===== config.mk =====
export PLATFORM = asap7
export DESIGN_NAME = f2c_dma_writer_flat
export DESIGN_NICKNAME = d
export VERILOG_FILES = /design/src/rtl/tlp_xcvr_pkg.sv /design/src/rtl/f2c_dma_writer_if.sv /design/src/rtl/f2c_dma_writer.sv /design/src/flat_wrapper.sv
export SDC_FILE = /design/constraint.sdc
export NUM_CORES = 1
export LEC_CHECK = 0
export ABC_AREA = 1
export BUFFER_PORTS_ARGS = -buffer_cell BUFx3_ASAP7_75t_R
export CORE_MARGIN = 3
export CORE_UTILIZATION = 35
export CORNER = TC
export CTS_CLUSTER_DIAMETER = 5
export DETAILED_ROUTE_END_ITERATION = 6
export GPL_TIMING_DRIVEN = 0
export SYNTH_ARGS = -nofsm -noshare
export SYNTH_HDL_FRONTEND = slang
export SYNTH_SLANG_ARGS = --single-unit

===== constraint.sdc =====
# times in ps, capacitances in fF
create_clock -name clk_in -period 460 [get_ports clk_in]
set_clock_uncertainty 15 [all_clocks]
set_input_delay 92 -clock clk_in [delete_from_list [all_inputs] [get_ports clk_in]]
set_output_delay 92 -clock clk_in [all_outputs]
set_load 2 [all_outputs]

===== src/rtl/tlp_xcvr_pkg.sv =====
// Register channel map shared by the PCIe DMA application blocks.
// Host register writes arrive as {channel, 32-bit data} strobes.
package tlp_xcvr_pkg;

    typedef logic [3:0] ExtChan;

    localparam ExtChan F2C_BASE   = 4'd2;
    localparam ExtChan MTR_BASE   = 4'd3;
    localparam ExtChan DMA_ENABLE = 4'd4;
    localparam ExtChan F2C_RDPTR  = 4'd5;

endpackage


===== src/rtl/f2c_dma_writer_if.sv =====
// Bundles the register channel, source stream, TLP beat stream and pointer
// outputs of the FPGA-to-CPU DMA writer; master is the writer side.
interface f2c_dma_writer_if;

    logic                 regWrValid_in;
    tlp_xcvr_pkg::ExtChan regWrChan_in;
    logic [31:0]          regWrData_in;
    logic [63:0]          f2cData_in;
    logic                 f2cValid_in;
    logic                 f2cReady_out;
    logic [63:0]          txData_out;
    logic                 txValid_out;
    logic                 txSop_out;
    logic                 txEop_out;
    logic                 txReady_in;
    logic [3:0]           wrPtr_out;
    logic [3:0]           rdPtr_out;

    modport master (
        input  regWrValid_in, regWrChan_in, regWrData_in,
        input  f2cData_in, f2cValid_in, txReady_in,
        output f2cReady_out, txData_out, txValid_out, txSop_out, txEop_out,
        output wrPtr_out, rdPtr_out
    );

    modport slave (
        output regWrValid_in, regWrChan_in, regWrData_in,
        output f2cData_in, f2cValid_in, txReady_in,
        input  f2cReady_out, txData_out, txValid_out, txSop_out, txEop_out,
        input  wrPtr_out, rdPtr_out
    );

endinterface


===== src/rtl/f2c_dma_writer.sv =====
// Packs 16 source QWs into 128-byte writes to a 16-slot host ring, then posts wrPtr to the metrics QW.
// Request starts 2 cycles after enable; header/metrics beats held under txReady_in stall, data beats pass straight through.
module f2c_dma_writer
    import tlp_xcvr_pkg::*;
(
    input  logic             clk_in,
    input  logic             rstn,
    f2c_dma_writer_if.master bus
);

    typedef enum logic [2:0] {
        ST_IDLE,
        ST_D_HDR,
        ST_D_DATA,
        ST_M_HDR,
        ST_M_DATA
    } state_t;

    state_t      r_state;
    state_t      w_next;

    logic [31:0] r_f2cBase;
    logic [31:0] r_mtrBase;
    logic        r_enable;
    logic        r_clrPending;
    logic [3:0]  r_wrPtr;
    logic [3:0]  r_rdPtr;
    logic [3:0]  r_beatCnt;
    logic [63:0] r_hdr;

    logic        w_txValid;
    logic        w_txSop;
    logic        w_txEop;
    logic [63:0] w_txData;
    logic        w_f2cReady;

    logic        w_wrF2cBase;
    logic        w_wrMtrBase;
    logic        w_wrEnable;
    logic        w_wrRdPtr;
    logic        w_full;
    logic        w_idleClr;
    logic        w_accept;
    logic        w_lastBeat;
    logic        w_startReq;
    logic [31:0] w_dataAddr;
    logic [31:0] w_mtrAddr;

    assign w_wrF2cBase = bus.regWrValid_in && (bus.regWrChan_in == F2C_BASE);
    assign w_wrMtrBase = bus.regWrValid_in && (bus.regWrChan_in == MTR_BASE);
    assign w_wrEnable  = bus.regWrValid_in && (bus.regWrChan_in == DMA_ENABLE);
    assign w_wrRdPtr   = bus.regWrValid_in && (bus.regWrChan_in == F2C_RDPTR);

    // One slot is sacrificed so that wrPtr == rdPtr unambiguously means empty.
    assign w_full      = (r_wrPtr + 4'd1) == r_rdPtr;
    assign w_idleClr   = (r_state == ST_IDLE) && r_clrPending;
    assign w_accept    = w_txValid && bus.txReady_in;
    assign w_lastBeat  = (r_state == ST_D_DATA) && w_accept && (r_beatCnt == 4'd15);
    assign w_startReq  = (r_state == ST_IDLE) && (w_next == ST_D_HDR);

    // Base registers hold QW addresses; the shift drops the top 3 bits.
    assign w_dataAddr  = (r_f2cBase << 3) + {21'd0, r_wrPtr, 7'd0};
    assign w_mtrAddr   = r_mtrBase << 3;

    always_ff @(posedge clk_in or negedge rstn) begin
        if (!rstn) begin
            r_state <= ST_IDLE;
        end else begin
            r_state <= w_next;
        end
    end

    always_comb begin
        w_next = r_state;
        unique case (r_state)
            ST_IDLE: begin
                if (!r_clrPending && r_enable && !w_full) begin
                    w_next = ST_D_HDR;
                end
            end
            ST_D_HDR:  if (w_accept)   w_next = ST_D_DATA;
            ST_D_DATA: if (w_lastBeat) w_next = ST_M_HDR;
            ST_M_HDR:  if (w_accept)   w_next = ST_M_DATA;
            ST_M_DATA: if (w_accept)   w_next = ST_IDLE;
            default:                   w_next = ST_IDLE;
        endcase
    end

    always_comb begin
        w_txValid  = 1'b0;
        w_txSop    = 1'b0;
        w_txEop    = 1'b0;
        w_txData   = 64'd0;
        w_f2cReady = 1'b0;
        unique case (r_state)
            ST_D_HDR, ST_M_HDR: begin
                w_txValid = 1'b1;
                w_txSop   = 1'b1;
                w_txData  = r_hdr;
            end
            ST_D_DATA: begin
                w_txValid  = bus.f2cValid_in;
                w_txData   = bus.f2cData_in;
                w_f2cReady = bus.txReady_in;
                w_txEop    = (r_beatCnt == 4'd15);
            end
            ST_M_DATA: begin
                w_txValid = 1'b1;
                w_txEop   = 1'b1;
                w_txData  = {60'd0, r_wrPtr};
            end
            default: ;
        endcase
    end

    always_ff @(posedge clk_in or negedge rstn) begin
        if (!rstn) begin
            r_f2cBase    <= 32'd0;
            r_mtrBase    <= 32'd0;
            r_enable     <= 1'b0;
            r_clrPending <= 1'b0;
            r_wrPtr      <= 4'd0;
            r_rdPtr      <= 4'd0;
            r_beatCnt    <= 4'd0;
            r_hdr        <= 64'd0;
        end else begin
            if (w_wrF2cBase) r_f2cBase <= bus.regWrData_in;
            if (w_wrMtrBase) r_mtrBase <= bus.regWrData_in;
            if (w_wrEnable)  r_enable  <= bus.regWrData_in[0];

            // A fresh disable outranks retiring the previous clear request.
            if (w_wrEnable && !bus.regWrData_in[0]) begin
                r_clrPending <= 1'b1;
            end else if (w_idleClr) begin
                r_clrPending <= 1'b0;
            end

            if (w_idleClr) begin
                r_rdPtr <= 4'd0;
            end else if (w_wrRdPtr) begin
                r_rdPtr <= bus.regWrData_in[3:0];
            end

            if (w_idleClr) begin
                r_wrPtr <= 4'd0;
            end else if (w_lastBeat) begin
                r_wrPtr <= r_wrPtr + 4'd1;
            end

            if ((r_state == ST_D_HDR) && w_accept) begin
                r_beatCnt <= 4'd0;
            end else if ((r_state == ST_D_DATA) && w_accept) begin
                r_beatCnt <= r_beatCnt + 4'd1;
            end

            // Metrics header captures the base now; wrPtr is sent later from r_wrPtr.
            if (w_startReq) begin
                r_hdr <= {22'd0, 10'd32, w_dataAddr};
            end else if (w_lastBeat) begin
                r_hdr <= {22'd0, 10'd2, w_mtrAddr};
            end
        end
    end

    assign bus.txValid_out  = w_txValid;
    assign bus.txSop_out    = w_txSop;
    assign bus.txEop_out    = w_txEop;
    assign bus.txData_out   = w_txData;
    assign bus.f2cReady_out = w_f2cReady;
    assign bus.wrPtr_out    = r_wrPtr;
    assign bus.rdPtr_out    = r_rdPtr;

endmodule


===== src/flat_wrapper.sv =====
// flat-port wrapper written by rule: the top's interface ports become plain ports
module f2c_dma_writer_flat import tlp_xcvr_pkg::*;
  (clk_in, rstn, bus_regWrValid_in, bus_regWrChan_in, bus_regWrData_in, bus_f2cData_in, bus_f2cValid_in, bus_txReady_in, bus_f2cReady_out, bus_txData_out, bus_txValid_out, bus_txSop_out, bus_txEop_out, bus_wrPtr_out, bus_rdPtr_out);
  f2c_dma_writer_if bus_i ();
  input  logic clk_in;
  input  logic rstn;
  input wire logic [$bits(bus_i.regWrValid_in)-1:0] bus_regWrValid_in;
  input wire logic [$bits(bus_i.regWrChan_in)-1:0] bus_regWrChan_in;
  input wire logic [$bits(bus_i.regWrData_in)-1:0] bus_regWrData_in;
  input wire logic [$bits(bus_i.f2cData_in)-1:0] bus_f2cData_in;
  input wire logic [$bits(bus_i.f2cValid_in)-1:0] bus_f2cValid_in;
  input wire logic [$bits(bus_i.txReady_in)-1:0] bus_txReady_in;
  output wire logic [$bits(bus_i.f2cReady_out)-1:0] bus_f2cReady_out;
  output wire logic [$bits(bus_i.txData_out)-1:0] bus_txData_out;
  output wire logic [$bits(bus_i.txValid_out)-1:0] bus_txValid_out;
  output wire logic [$bits(bus_i.txSop_out)-1:0] bus_txSop_out;
  output wire logic [$bits(bus_i.txEop_out)-1:0] bus_txEop_out;
  output wire logic [$bits(bus_i.wrPtr_out)-1:0] bus_wrPtr_out;
  output wire logic [$bits(bus_i.rdPtr_out)-1:0] bus_rdPtr_out;
  assign bus_i.regWrValid_in = bus_regWrValid_in;
  assign bus_i.regWrChan_in = bus_regWrChan_in;
  assign bus_i.regWrData_in = bus_regWrData_in;
  assign bus_i.f2cData_in = bus_f2cData_in;
  assign bus_i.f2cValid_in = bus_f2cValid_in;
  assign bus_i.txReady_in = bus_txReady_in;
  assign bus_f2cReady_out = bus_i.f2cReady_out;
  assign bus_txData_out = bus_i.txData_out;
  assign bus_txValid_out = bus_i.txValid_out;
  assign bus_txSop_out = bus_i.txSop_out;
  assign bus_txEop_out = bus_i.txEop_out;
  assign bus_wrPtr_out = bus_i.wrPtr_out;
  assign bus_rdPtr_out = bus_i.rdPtr_out;
  f2c_dma_writer u_core (.clk_in(clk_in), .rstn(rstn), .bus(bus_i));
endmodule

# After elaboration in Yosys (flattened, before gate mapping)
# Cells that the tools add are included.
# Widths: inputs -> output; s select.
[totals]
register_bits = 139
latchBits = 0
ramBits = 0
romBits = 0
in_bits = 105
out_inout_bits = 76
word_cells = 68
n_memories = 0
[classes]
add_sub_neg = 3
n_mul = 0
n_div = 0
order_cmp = 0
n_eq_ne = 11
shifts = 0
mux = 21
bitwise_logic = 0
n_reduce_logical = 24
[ops]
columns = ["op", "n"]
rows = [
  ["$pmux 64 s3", 1],
  ["$mux 64", 2],
  ["$add 32x11->32", 1],
  ["$mux 4", 6],
  ["$mux 3", 5],
  ["$pmux 3 s5", 1],
  ["$logic_and 1x1->1", 13],
  ["$reduce_bool 2->1", 5],
  ["$add 4x1->4 const B", 2],
  ["$eq 4x2->1 const B", 2],
  ["$eq 4x3->1 const B", 2],
  ["$eq 3x1->1 const B", 2],
  ["$eq 3x2->1 const B", 2],
  ["$eq 4x4->1", 1],
  ["$eq 4x4->1 const B", 1],
  ["$mux 1", 4],
  ["$pmux 1 s2", 2],
  ["$eq 3x3->1 const B", 1],
  ["$logic_not 1->1", 3],
  ["$logic_not 3->1", 1],
  ["$reduce_or 3->1", 1],
  ["$reduce_or 2->1", 1],
]

# Logic depth before layout (Yosys ltp)
# Gate-level depths: netlist of the first run.
[logic_depth]
word_depth = 11
depth_mapped = 12
mapped_depth_nobuf = 10

# Least setup slack after synthesis of the first run
# No wires, ideal clock.
[synth_timing]
path_kind = "register to register"
start = "register u_core.r_wrPtr[1], in the netlist u_core.bus.wrPtr_out[1]"
end = "register u_core.r_hdr[23]"
setup_time_ps = 23.2
arrival_ps = 305.1
required_ps = 421.8
path_slack_ps = 116.7
stages_incl_launch_ff = 11
path_buffers = 1
cell_sequence = "DFFASRHQNx1 BUFx4f INVx1 FAx1 OAI21x1 NAND2x1 NOR2x2 NAND2x1 XOR2x2 NOR2x1 OAI21x1"
[synth_between]
elab_chain_len = 9
word_cells_on_any_way = 11
classes_between = "add/sub (2); eq/ne (2); mux (3); reduce/logical (4)"
[synth_lines]
columns = ["element", "line", "text"]
rows = [
  ["start, declared", "f2c_dma_writer.sv:26", "logic [3:0] r_wrPtr;"],
  ["start signal, assigned", "f2c_dma_writer.sv:147", "r_wrPtr <= r_wrPtr + 4'd1;"],
  ["$add 4x1->4", "f2c_dma_writer.sv:55", "assign w_full = (r_wrPtr + 4'd1) == r_rdPtr;"],
  ["$eq 4x4->1", "f2c_dma_writer.sv:55", ""],
  ["$logic_not 1->1", "f2c_dma_writer.sv:77", "if (!r_clrPending && r_enable && !w_full) begin"],
  ["$logic_and 1x1->1", "f2c_dma_writer.sv:77", ""],
  ["$mux 3", "f2c_dma_writer.sv:77", ""],
  ["$pmux 3 s5", "f2c_dma_writer.sv:75", "unique case (r_state)"],
  ["$eq 3x1->1", "f2c_dma_writer.sv:59", "assign w_startReq = (r_state == ST_IDLE) && (w_next == ST_D_HDR);"],
  ["$logic_and 1x1->1", "f2c_dma_writer.sv:59", ""],
  ["$mux 64 or $reduce_bool 2->1 (tied branches)", "-", ""],
  ["end signal, assigned", "f2c_dma_writer.sv:158", "r_hdr <= {22'd0, 10'd32, w_dataAddr};"],
  ["end signal, assigned", "f2c_dma_writer.sv:160", "r_hdr <= {22'd0, 10'd2, w_mtrAddr};"],
  ["end, declared", "f2c_dma_writer.sv:29", "logic [63:0] r_hdr;"],
]
# Parallel ways exist; a longest one is shown, timed or not.
# A chain may end at the register's enable or synchronous reset.

# Final worst setup path of the first run
[layout_timing]
start = "register u_core.r_state[1]"
end = "output port bus_txData_out[16]"
[layout_between]
elab_chain_len = 3
word_cells_on_any_way = 6
classes_between = "eq/ne (4); mux (1); reduce/logical (1)"
[layout_lines]
columns = ["element", "line", "text"]
rows = [
  ["start, declared", "f2c_dma_writer.sv:19", "state_t r_state;"],
  ["start signal, assigned", "f2c_dma_writer.sv:69", "r_state <= w_next;"],
  ["$eq 3x2->1 or $eq 3x1->1 (tied branches)", "f2c_dma_writer.sv:95", "unique case (r_state)"],
  ["$reduce_or 2->1", "f2c_dma_writer.sv:95", ""],
  ["$pmux 64 s3 (*)", "f2c_dma_writer.sv:95", ""],
  ["end, declared", "flat_wrapper.sv:14", "output wire logic [$bits(bus_i.txData_out)-1:0] bus_txData_out;"],
]
# Mark *: on every way between the ends. The rest lies on a longest branch, timed or not.

==> flow_metrics.env, run 1 <==
export IMPL_grt_first_pass_wirelength_um=4200
export IMPL_average_instance_area_after_synthesis_um2=0.134
export IMPL_worstPathCellList="INVx1 > AND2x2 > BUFx2 > AO32x1 > BUFx3"
export IMPL_drt_wirelength_per_cell_um=2.52
export IMPL_clock_latency_ps=69
export IMPL_final_cell_count_no_fill=1148
export IMPL_clock_tree_htree_level_count=3
export IMPL_clock_tree_buffer_depth=2
export IMPL_post_synth_instance_area_um2=97.3
export IMPL_critical_path_peak_fanout=10
export IMPL_grt_pass1_vias=6889
export IMPL_areaGrowthSynthToFinish_pct=26.7
export IMPL_grt_overflow_total=0
export IMPL_dieArea_um2=514
export IMPL_maximum_number_of_pins_on_one_net_before_global_route_repair=40
export IMPL_grt_setup_unrepaired="no"
export IMPL_crit_buf_inv=3
export IMPL_synth_sequential_area_ratio=0.413
export IMPL_drt_drc_violations_left=0
export IMPL_setup_worst_path_class="flip-flop to output port"
export IMPL_power_density_nw_per_um2=11400
export IMPL_max_freq_mhz=2440
export IMPL_timing_final_hold_violations=0
export IMPL_detailed_router_s_first_iteration_violation_count=135
export IMPL_worst_setup_path_start_kind="flip-flop"
export IMPL_synth_yosys_warnings=1
export IMPL_setup_viol=0
export IMPL_postSynthCellCount=728
export IMPL_post_route_minimum_period_ps=410
export IMPL_utilization=0.458
export IMPL_total_of_buffers_placed_on_input_and_output_ports=177
export IMPL_routed_via_density=6.56
export IMPL_floorplan_rows=60
export IMPL_largest_family_of_logic_cells_by_synthesized_area="simple AND/OR/NAND/NOR gates"
export IMPL_nNetsFinal=1129
export IMPL_synthAdderAreaFrac=0.00210
export IMPL_design_core_area_um2=269
export IMPL_antenna_violating_nets_post_route=0
export IMPL_run_status="finished clean"
export IMPL_diodes=0
export IMPL_initial_core_util=0.361
export IMPL_worst_setup_path_end_kind="output port"
export IMPL_synthFlopType="DFFASRHQNx1_ASAP7_75t_R"
export IMPL_globalRouteTotalUtil=0.0666
export IMPL_vdd_drop_max_uv=5840
export IMPL_timing_critical_path_max_delay_family="buffers and inverters"
export IMPL_leakagePower_uw=0.0913
export IMPL_post_synth_xor_area_fraction=0.0214
export IMPL_worst_endpoint_required_ps=353
export IMPL_yosys_register_bits=106
export IMPL_finalSetupTns_ps=0
export IMPL_critical_path_arrival_ps=303
export IMPL_total_of_cells_resized_after_clock_tree_synthesis=0
export IMPL_dpl_cell_count=1132
export IMPL_async_reset_ff_frac=1.00
export IMPL_clock_tree_root_cell="BUFx4_ASAP7_75t_R"
export IMPL_wl_um=2900
export IMPL_clock_sinks=106
export IMPL_slew_headroom=0.582
export IMPL_slowest_delay_ps=72
export IMPL_hpwlAfterDp_um=2390
export IMPL_share_of_layout_cells_above_drive_strength_1=0.325
export IMPL_post_cts_hold_buffer_count=0
export IMPL_final_max_slew_viol_count=0
export IMPL_critPathSlowestCell="DFFASRHQNx1_ASAP7_75t_R"
export IMPL_postCtsSetupBuffers=0
export IMPL_firstDrtPassIters=4
export IMPL_num_vias=7527
export IMPL_floorplan_die_height_um=22.7
export IMPL_die_width_um=22.7
export IMPL_synth_compound_area_share=0.223
export IMPL_min_delay_path_class="input pin to async pin"
export IMPL_synth_distinct_cells=37
export IMPL_max_cap_viol=0
export IMPL_io_pins=181
export IMPL_synth_simple_area_share=0.259
export IMPL_place_congestion=0.560
export IMPL_clock_tree_from_tritoncts="done"
export IMPL_layout_worst_path_cycle_share=0.892
export IMPL_cts_buffers=9
export IMPL_clock_transition_at_the_registers_of_the_reported_paths_ps=31
export IMPL_worst_slew_pin_slew_ps=134
[path summary, 6_finish.rpt]
| check | start | slack, ps | end | cells after the start |
|---|---|---|---|---|
| max reg2reg | u_core.bus.wrPtr_out[1] | 90 | u_core.r_hdr[13] | 10 |
| max | u_core.r_state[1] | 50 | bus_txData_out[16] | 5 |
| max in group asynchronous | rstn | 301 | u_core.r_f2cBase[27] | 2 |
| min in group clk_in | bus_regWrData_in[16] | 22 | u_core.r_f2cBase[16] | 2 |
| min reg2reg | u_core.r_hdr[3] | 42 | u_core.r_hdr[3] | 1 |
| min | rstn | 14 | u_core.r_mtrBase[15] | 1 |
[synth_stat cells (3+ instances only)]
library cell / instances / share of area
DFFASRHQNx1_ASAP7_75t_R: 106 / 0.41
NOR2x1_ASAP7_75t_R: 105 / 0.094
INVx1_ASAP7_75t_R: 83 / 0.037
NAND2x1_ASAP7_75t_R: 73 / 0.066
AO21x1_ASAP7_75t_R: 72 / 0.065
AND2x2_ASAP7_75t_R: 42 / 0.038
OAI21x1_ASAP7_75t_R: 36 / 0.043
AO32x1_ASAP7_75t_R: 34 / 0.041
BUFx2_ASAP7_75t_R: 29 / 0.022
AOI21x1_ASAP7_75t_R: 28 / 0.034
OA21x2_ASAP7_75t_R: 24 / 0.025
AND3x1_ASAP7_75t_R: 17 / 0.015
NAND3x1_ASAP7_75t_R: 11 / 0.018
XOR2x2_ASAP7_75t_R: 9 / 0.015
AO22x1_ASAP7_75t_R: 6 / 0.0081
INVx2_ASAP7_75t_R: 6 / 0.0036
OR3x1_ASAP7_75t_R: 5 / 0.0045
BUFx3_ASAP7_75t_R: 4 / 0.0036
BUFx6f_ASAP7_75t_R: 4 / 0.0060
NOR3x1_ASAP7_75t_R: 4 / 0.0066
OR2x2_ASAP7_75t_R: 4 / 0.0036
XNOR2x2_ASAP7_75t_R: 4 / 0.0066
BUFx4f_ASAP7_75t_R: 3 / 0.0036
[routing by layer]
layer / up-vias / GRT usage / wire length (µm)
M2: 4090 / 0.149 / 1100
M1: 2865 / - / -
M4: 103 / 0.0290 / 378
M6: 0 / 0 / 0
M5: 0 / 0.0306 / 206
M7: - / 0 / 0
M3: 469 / 0.119 / 1210
[cells in the final DEF, fill, tap and decap left out, drive strengths merged]
cell type / n
NOR3: 4
AO32: 34
AND3: 18
OA21: 24
OAI22: 1
AO21: 73
NAND3: 11
AOI22: 1
OR2: 4
XNOR2: 4
AOI21: 28
DFFASRHQN: 106
NAND2: 75
AND2: 44
NOR2: 107
XOR2: 9
AND4: 1
OAI21: 36
OR3: 5
AO22: 6
FA: 1
BUF: 236
OR4: 2
TIEHI: 106
AO221: 1
AOI211: 1
INV: 90
[cells by family after synthesis]
kind of cell	Yosys count
simple gates	271
other cells	1
fa+ha+maj	1
buf+inv	131
flops	106
xor+xnor	13
compound gates	205
[sequential cells by signal, indices dropped and copies added (netlist names), 3 cells and up]
| register | count |
|---|---|
| u_core.r_hdr | 31 |
| u_core.r_state | 3 |
| u_core.r_mtrBase | 29 |
| u_core.bus.wrPtr_out | 4 |
| u_core.bus.rdPtr_out | 4 |
| u_core.r_f2cBase | 29 |
| u_core.r_beatCnt | 4 |
[stage by stage]
stage                     setup slack (ps)  cell area [µm²]  power, µW  hold WS (ps)
after floorplan                        117              102       1040          41.6
after global placement                89.4              121       1270          43.7
after detailed placement              89.3              122       1280          44.1
after CTS                             46.6              123       1420          18.7
after global routing                  34.5              123       1470          15.8
final                                 49.6              123       1410          14.4
[power breakdown]
| part | leakage [µW] | internal [µW] | switching, µW |
|---|---|---|---|
| sequential | 0.0185 | 377 | 66.5 |
| combinational | 0.0709 | 385 | 429 |
| clock | 0.00200 | 61.3 | 86.9 |
| total | 0.0913 | 824 | 583 |
[worst reg2reg max path, stage delays in order, from the launching register on]
cell and delay [ps]:
DFFASRHQNx1_ASAP7_75t_R 61, BUFx4f_ASAP7_75t_R 26, INVx1_ASAP7_75t_R 24, FAx1_ASAP7_75t_R 47, INVx1_ASAP7_75t_R 19, NAND2x1_ASAP7_75t_R 24, AOI21x1_ASAP7_75t_R 24, NAND2x1_ASAP7_75t_R 36
XNOR2x2_ASAP7_75t_R 44, OAI21x1_ASAP7_75t_R 15, AO21x1_ASAP7_75t_R 19
[layout make-up]
cell class,count,area [µm²]
Buffer,42,3.92
Clock inverter,1,0.0875
Tap cell,120,3.50
Inverter,89,3.98
Timing Repair Buffer,179,16.2
Tie cell,106,4.64
Multi-Input combinational cell,490,49.2
Fill cell,1527,146
Clock buffer,15,1.59
Sequential cell,106,40.2
Power figures use the tool's default switching activity.
==> run 2, diff against run 1 <==
Settings changed: CELL_PAD_IN_SITES_DETAIL_PLACEMENT set to 2, CELL_PAD_IN_SITES_GLOBAL_PLACEMENT set to 2, PLACE_DENSITY_LB_ADDON set to 0.1.
Clock period 460 ps to 525 ps, I/O delays scaled along.
==> run 2 against run 1 <==
Wire length rose by 9.5%. Worst hold slack improved by 7.4 ps. Critical path depth rose by 2. Final cell count did not move. Clock power fell by 11%. Die area did not move. Core utilization barely moved. Largest cell class unchanged.
==> flow_metrics.env, run 2 (synthesis gave the netlist of run 1 again) <==
export IMPL_grt_overflow_total=0
export IMPL_num_vias=7711
export IMPL_clock_transition_at_the_registers_of_the_reported_paths_ps=36
export IMPL_clock_tree_from_tritoncts="done"
export IMPL_grt_setup_unrepaired="no"
export IMPL_worst_path_most_repeated_cell="INVx2_ASAP7_75t_R"
export IMPL_cts_buffers=9
export IMPL_setup_worst_path_class="flip-flop to output port"
export IMPL_wl_um=3170
export IMPL_crit_buf_inv=5
export IMPL_floorplan_die_height_um=22.7
export IMPL_clock_tree_buffer_depth=2
export IMPL_clock_latency_ps=70
export IMPL_run_status="finished clean"
export IMPL_worst_setup_path_start_kind="flip-flop"
export IMPL_biggest_registers_after_layout="u_core.r_hdr x31, u_core.r_f2cBase x29, u_core.r_mtrBase x29"
export IMPL_critPathSlowestCell="DFFASRHQNx1_ASAP7_75t_R"
export IMPL_dieArea_um2=514
export IMPL_postCtsSetupBuffers=0
export IMPL_maximum_number_of_pins_on_one_net_before_global_route_repair=42
export IMPL_detailed_router_s_first_iteration_violation_count=168
export IMPL_floorplan_rows=60
export IMPL_cp_depth=7
export IMPL_routed_via_density=6.72
export IMPL_largest_register_ff_count=31
export IMPL_nNetsFinal=1129
export IMPL_layout_filler_cells=1876
export IMPL_io_pins=181
export IMPL_finalSetupTns_ps=0
export IMPL_worstPathCellList="BUFx6f > INVx2 > NAND2x2 > INVx2 > BUFx2 > AO32x1 > BUFx3"
export IMPL_dpl_cell_count=1132
export IMPL_post_route_minimum_period_ps=438
export IMPL_layout_worst_path_cycle_share=0.833
export IMPL_globalRouteTotalUtil=0.0731
export IMPL_min_delay_path_class="input pin to async pin"
export IMPL_total_of_buffers_placed_on_input_and_output_ports=177
export IMPL_areaGrowthSynthToFinish_pct=26.7
export IMPL_critical_path_arrival_ps=318
export IMPL_drt_drc_violations_left=0
export IMPL_hpwlAfterDp_um=2590
export IMPL_timing_final_hold_violations=0
export IMPL_final_cell_count_no_fill=1148
export IMPL_grt_pass1_vias=7352
export IMPL_slew_headroom=0.649
export IMPL_drt_wirelength_per_cell_um=2.76
export IMPL_clock_tree_root_cell="BUFx4_ASAP7_75t_R"
export IMPL_clock_tree_htree_level_count=3
export IMPL_worst_slew_pin_slew_ps=112
export IMPL_max_freq_mhz=2290
export IMPL_final_common_cell="BUFx3_ASAP7_75t_R"
export IMPL_design_core_area_um2=269
export IMPL_antenna_violating_nets_post_route=0
export IMPL_diodes=0
export IMPL_grt_first_pass_wirelength_um=4600
export IMPL_layout_cells_most_common_list="BUFx3_ASAP7_75t_R, DFFASRHQNx1_ASAP7_75t_R, TIEHIx1_ASAP7_75t_R"
export IMPL_total_of_cells_resized_after_clock_tree_synthesis=0
export IMPL_worst_endpoint_required_ps=405
export IMPL_firstDrtPassIters=3
export IMPL_worst_setup_path_end_kind="output port"
export IMPL_power_density_nw_per_um2=10100
export IMPL_max_flop_register="u_core.r_hdr"
export IMPL_die_width_um=22.7
export IMPL_reg2regPathDepth=10
export IMPL_critical_path_peak_fanout=10
export IMPL_max_cap_viol=0
export IMPL_timing_critical_path_max_delay_family="buffers and inverters"
export IMPL_vdd_drop_max_uv=3300
export IMPL_final_max_slew_viol_count=0
export IMPL_setup_viol=0
export IMPL_post_cts_hold_buffer_count=0
export IMPL_leakagePower_uw=0.0913
export IMPL_share_of_layout_cells_above_drive_strength_1=0.325
export IMPL_initial_core_util=0.361
export IMPL_clock_sinks=106
export IMPL_slowest_delay_ps=63
export IMPL_place_congestion=0.547
## run 2: changes by cell type in the layout (fill, tap and decap cells not counted)
| cell | previous run | this run |
|---|---|---|
| BUFx2_ASAP7_75t_R | 33 | 30 |
| INVx6_ASAP7_75t_R | 0 | 2 |
| INVx3_ASAP7_75t_R | 0 | 3 |
| BUFx8_ASAP7_75t_R | 1 | 0 |
| INVx4_ASAP7_75t_R | 1 | 0 |
## run 2: cell type report
| class | instances | area (µm²) | share of cell area |
|---|---|---|---|
| Multi-Input combinational cell | 490 | 49.2 | 0.399 |
| Sequential cell | 106 | 40.2 | 0.326 |
| Timing Repair Buffer | 179 | 16.2 | 0.132 |
| Tie cell | 106 | 4.64 | 0.0376 |
| Inverter | 89 | 3.98 | 0.0323 |
| Buffer | 42 | 3.92 | 0.0318 |
| Tap cell | 120 | 3.50 | 0.0284 |
| Clock buffer | 11 | 1.20 | 0.00970 |
| Clock inverter | 5 | 0.452 | 0.00367 |
## run 2: final timing paths
check                           slack (ps)               startpoint                    to
worst max-delay path                    87        u_core.r_state[0]    bus_txData_out[17]
worst min-delay path                    22                     rstn  u_core.r_mtrBase[16]
worst max register to register         143  u_core.bus.wrPtr_out[1]      u_core.r_hdr[23]
worst min register to register          42          u_core.r_hdr[3]       u_core.r_hdr[3]
max in group asynchronous              342                     rstn     u_core.r_state[0]
min in group clk_in                     33     bus_regWrData_in[15]  u_core.r_mtrBase[15]
## run 2: stage by stage
| stage | area [µm²] | hold WS [ps] | util | worst slack, ps | power (µW) |
|---|---|---|---|---|---|
| floorplan | 102 | 41.6 | - | 182 | 907 |
| global placement | 121 | 44.0 | 0.449 | 146 | 1120 |
| detailed placement | 122 | 44.5 | 0.451 | 145 | 1130 |
| CTS | 123 | 23.3 | 0.458 | 87.7 | 1260 |
| global route | 123 | 21.1 | 0.458 | 75.0 | 1300 |
| finish | 123 | 21.8 | 0.458 | 87.5 | 1240 |
## run 2: report_power, final
| group | total [µW] | switching [µW] | leakage, µW | internal, µW |
|---|---|---|---|---|
| logic | 721 | 384 | 0.0709 | 338 |
| registers | 389 | 59.0 | 0.0185 | 330 |
| clock network | 132 | 85.4 | 0.00199 | 46.2 |
| total | 1240 | 528 | 0.0913 | 714 |
## run 2: worst reg2reg max path, stage by stage (launching register included)
cell and delay (ps):
DFFASRHQNx1_ASAP7_75t_R 64, BUFx4f_ASAP7_75t_R 28, INVx1_ASAP7_75t_R 29, FAx1_ASAP7_75t_R 40, OAI21x1_ASAP7_75t_R 36, NAND2x1_ASAP7_75t_R 30, NOR2x2_ASAP7_75t_R 32, NAND2x1_ASAP7_75t_R 23
XOR2x2_ASAP7_75t_R 38, NOR2x1_ASAP7_75t_R 14, OAI21x1_ASAP7_75t_R 15
## run 2: metal layers
metal / track usage / part of all wire / vias to the layer above / wire length [µm]
M7: 0 / 0 / - / 0
M6: 0 / 0 / 0 / 0
M5: 0.0235 / 0.047 / 0 / 148
M4: 0.0384 / 0.12 / 72 / 391
M3: 0.133 / 0.43 / 361 / 1350
M2: 0.164 / 0.40 / 4413 / 1280
M1: - / - / 2865 / -
==> run 3, diff against run 2 <==
Settings changed: CORE_UTILIZATION 35 to 32.
Clock period 525 ps to 395 ps, I/O delays scaled along.
==> run 3 against run 2 <==
Power is 36% higher. Highest routed layer unchanged. Critical path depth is 2 lower. Via count down 0.18%. Sequential power rose by 33%. Worst hold slack got worse by 22 ps. Sequential share of layout area is 0.31 points lower.
==> flow_metrics.env, run 3 (synthesis gave the netlist of run 1 again) <==
export IMPL_leakagePower_uw=0.0931
export IMPL_critical_path_arrival_ps=286
export IMPL_clock_tree_htree_level_count=3
export IMPL_initial_core_util=0.329
export IMPL_place_ws_ps=15.2
export IMPL_run_status="finished clean"
export IMPL_setup_worst_path_class="flip-flop to output port"
export IMPL_worst_slew_pin_slew_ps=153
export IMPL_slew_headroom=0.521
export IMPL_grt_setup_unrepaired="yes"
export IMPL_combinationalPowerShare=0.580
export IMPL_num_vias=7697
export IMPL_power_clock_fraction=0.114
export IMPL_hpwlAfterDp_um=2660
export IMPL_power_density_nw_per_um2=13500
export IMPL_layout_cells_most_common_list="BUFx3_ASAP7_75t_R, DFFASRHQNx1_ASAP7_75t_R, TIEHIx1_ASAP7_75t_R"
export IMPL_clock_sinks=106
export IMPL_diodes=0
export IMPL_drt_wirelength_per_cell_um=2.80
export IMPL_clock_tree_from_tritoncts="done"
export IMPL_clock_tree_buffer_depth=2
export IMPL_io_pins=181
export IMPL_seq_power_share=0.307
export IMPL_nNetsFinal=1135
export IMPL_final_critical_path_setup_slack_ps=14.6
export IMPL_max_cap_viol=0
export IMPL_worst_setup_path_start_kind="flip-flop"
export IMPL_place_congestion=0.553
export IMPL_clock_transition_at_the_registers_of_the_reported_paths_ps=32
export IMPL_final_common_cell="BUFx3_ASAP7_75t_R"
export IMPL_grt_pass1_vias=7280
export IMPL_post_cts_hold_buffer_count=0
export IMPL_total_of_buffers_placed_on_input_and_output_ports=177
export IMPL_largest_register_ff_count=31
export IMPL_timing_final_hold_violations=0
export IMPL_drt_drc_violations_left=0
export IMPL_areaGrowthSynthToFinish_pct=27.9
export IMPL_biggest_registers_after_layout="u_core.r_hdr x31, u_core.r_f2cBase x29, u_core.r_mtrBase x29"
export IMPL_share_of_layout_cells_above_drive_strength_1=0.330
export IMPL_final_max_slew_viol_count=0
export IMPL_reg2regPathDepth=10
export IMPL_floorplan_die_height_um=23.4
export IMPL_cts_buffers=9
export IMPL_layout_filler_cells=1973
export IMPL_clock_latency_ps=71
export IMPL_wl_um=3250
export IMPL_r2r_end="u_core.r_hdr[23]"
export IMPL_r2r_start="u_core.bus.wrPtr_out[1]"
export IMPL_design_core_area_um2=296
export IMPL_antenna_violating_nets_post_route=0
export IMPL_internal_cell_power_uw=979
export IMPL_floorplan_rows=63
export IMPL_dieArea_um2=549
export IMPL_grt_first_pass_wirelength_um=4710
export IMPL_routed_via_density=6.64
export IMPL_post_route_minimum_period_ps=380
export IMPL_firstDrtPassIters=3
export IMPL_worst_setup_path_end_kind="output port"
export IMPL_worst_endpoint_required_ps=301
export IMPL_rrSetupSlack_ps=20
export IMPL_vdd_drop_max_uv=3130
export IMPL_detailed_router_s_first_iteration_violation_count=82
export IMPL_setup_viol=0
export IMPL_max_flop_register="u_core.r_hdr"
export IMPL_grt_overflow_total=0
export IMPL_p_sw_frac=0.419
export IMPL_utilization=0.421
export IMPL_maximum_number_of_pins_on_one_net_before_global_route_repair=41
export IMPL_globalRouteTotalUtil=0.0701
export IMPL_max_freq_mhz=2630
export IMPL_layout_worst_path_cycle_share=0.963
export IMPL_netSwitchingPower_uw=707
export IMPL_die_width_um=23.4
export IMPL_critical_path_peak_fanout=6
export IMPL_clock_tree_root_cell="BUFx4_ASAP7_75t_R"
export IMPL_min_delay_path_class="input pin to async pin"
==> run 3: metrics by stage <==
step	cell area (µm²)	TNS, ps	instances	hold WS, ps	total power [µW]
global route	124	-1.29	1160	1.05	1770
floorplan	102	0	833	41.6	1210
CTS	124	0	1154	4.61	1700
detailed placement	122	0	1138	44.1	1500
global placement	121	0	1136	44.0	1490
finish	124	0	1160	0.157	1690
==> run 3: timing repair <==
| item | 4_1_cts | 5_1_grt |
|---|---|---|
| setup buffers | 0 | 6 |
| resized for setup | 6 | 5 |
| pin swaps | 0 | 4 |
| setup endpoints to repair | 20 | 61 |
==> run 3: power groups by stage <==
| stage | registers (µW) | clock network (µW) | logic, µW |
|---|---|---|---|
| 2_1_floorplan | 517 | 0 | 689 |
| 3_3_place_gp | 527 | 0 | 967 |
| 3_5_place_dp | 527 | 0 | 976 |
| 4_1_cts | 518 | 194 | 984 |
| 5_1_grt | 524 | 203 | 1040 |
| 6_report | 517 | 191 | 977 |
==> run 3: worst max-delay path by stage <==
stage                     cells after the start                end                    start
after floorplan                              10   u_core.r_hdr[23]  u_core.bus.wrPtr_out[1]
after global placement                       10   u_core.r_hdr[23]  u_core.bus.wrPtr_out[1]
after detailed placement                     10   u_core.r_hdr[23]  u_core.bus.wrPtr_out[1]
after CTS                                     5  bus_txData_out[8]        u_core.r_state[2]
after global routing                          5      bus_txEop_out        u_core.r_state[2]
final                                         5      bus_txEop_out        u_core.r_state[2]
==> run 3: metal layers <==
layer	track usage	vias up	routed length, µm
M1	-	2877	-
M2	0.160	4394	1400
M3	0.123	345	1350
M4	0.0402	81	363
M5	0.0207	0	139
M6	0	0	0
M7	0	-	0
==> run 3: critical path: stages (launching register included) <==
cell	delay (ps)
DFFASRHQNx1_ASAP7_75t_R	86
AND3x2_ASAP7_75t_R	48
INVx1_ASAP7_75t_R	15
NOR3x1_ASAP7_75t_R	22
OR2x2_ASAP7_75t_R	27
BUFx3_ASAP7_75t_R	18
==> run 3: area by class of cell <==
cell class / instances / area (µm²) / area share
Clock buffer: 12 / 1.50 / 0.0121
Buffer: 42 / 4.08 / 0.0328
Clock inverter: 4 / 0.379 / 0.00305
Tap cell: 126 / 3.67 / 0.0295
Sequential cell: 106 / 40.2 / 0.323
Tie cell: 106 / 4.64 / 0.0372
Timing Repair Buffer: 185 / 16.8 / 0.135
Multi-Input combinational cell: 490 / 49.2 / 0.396
Inverter: 89 / 4.01 / 0.0322
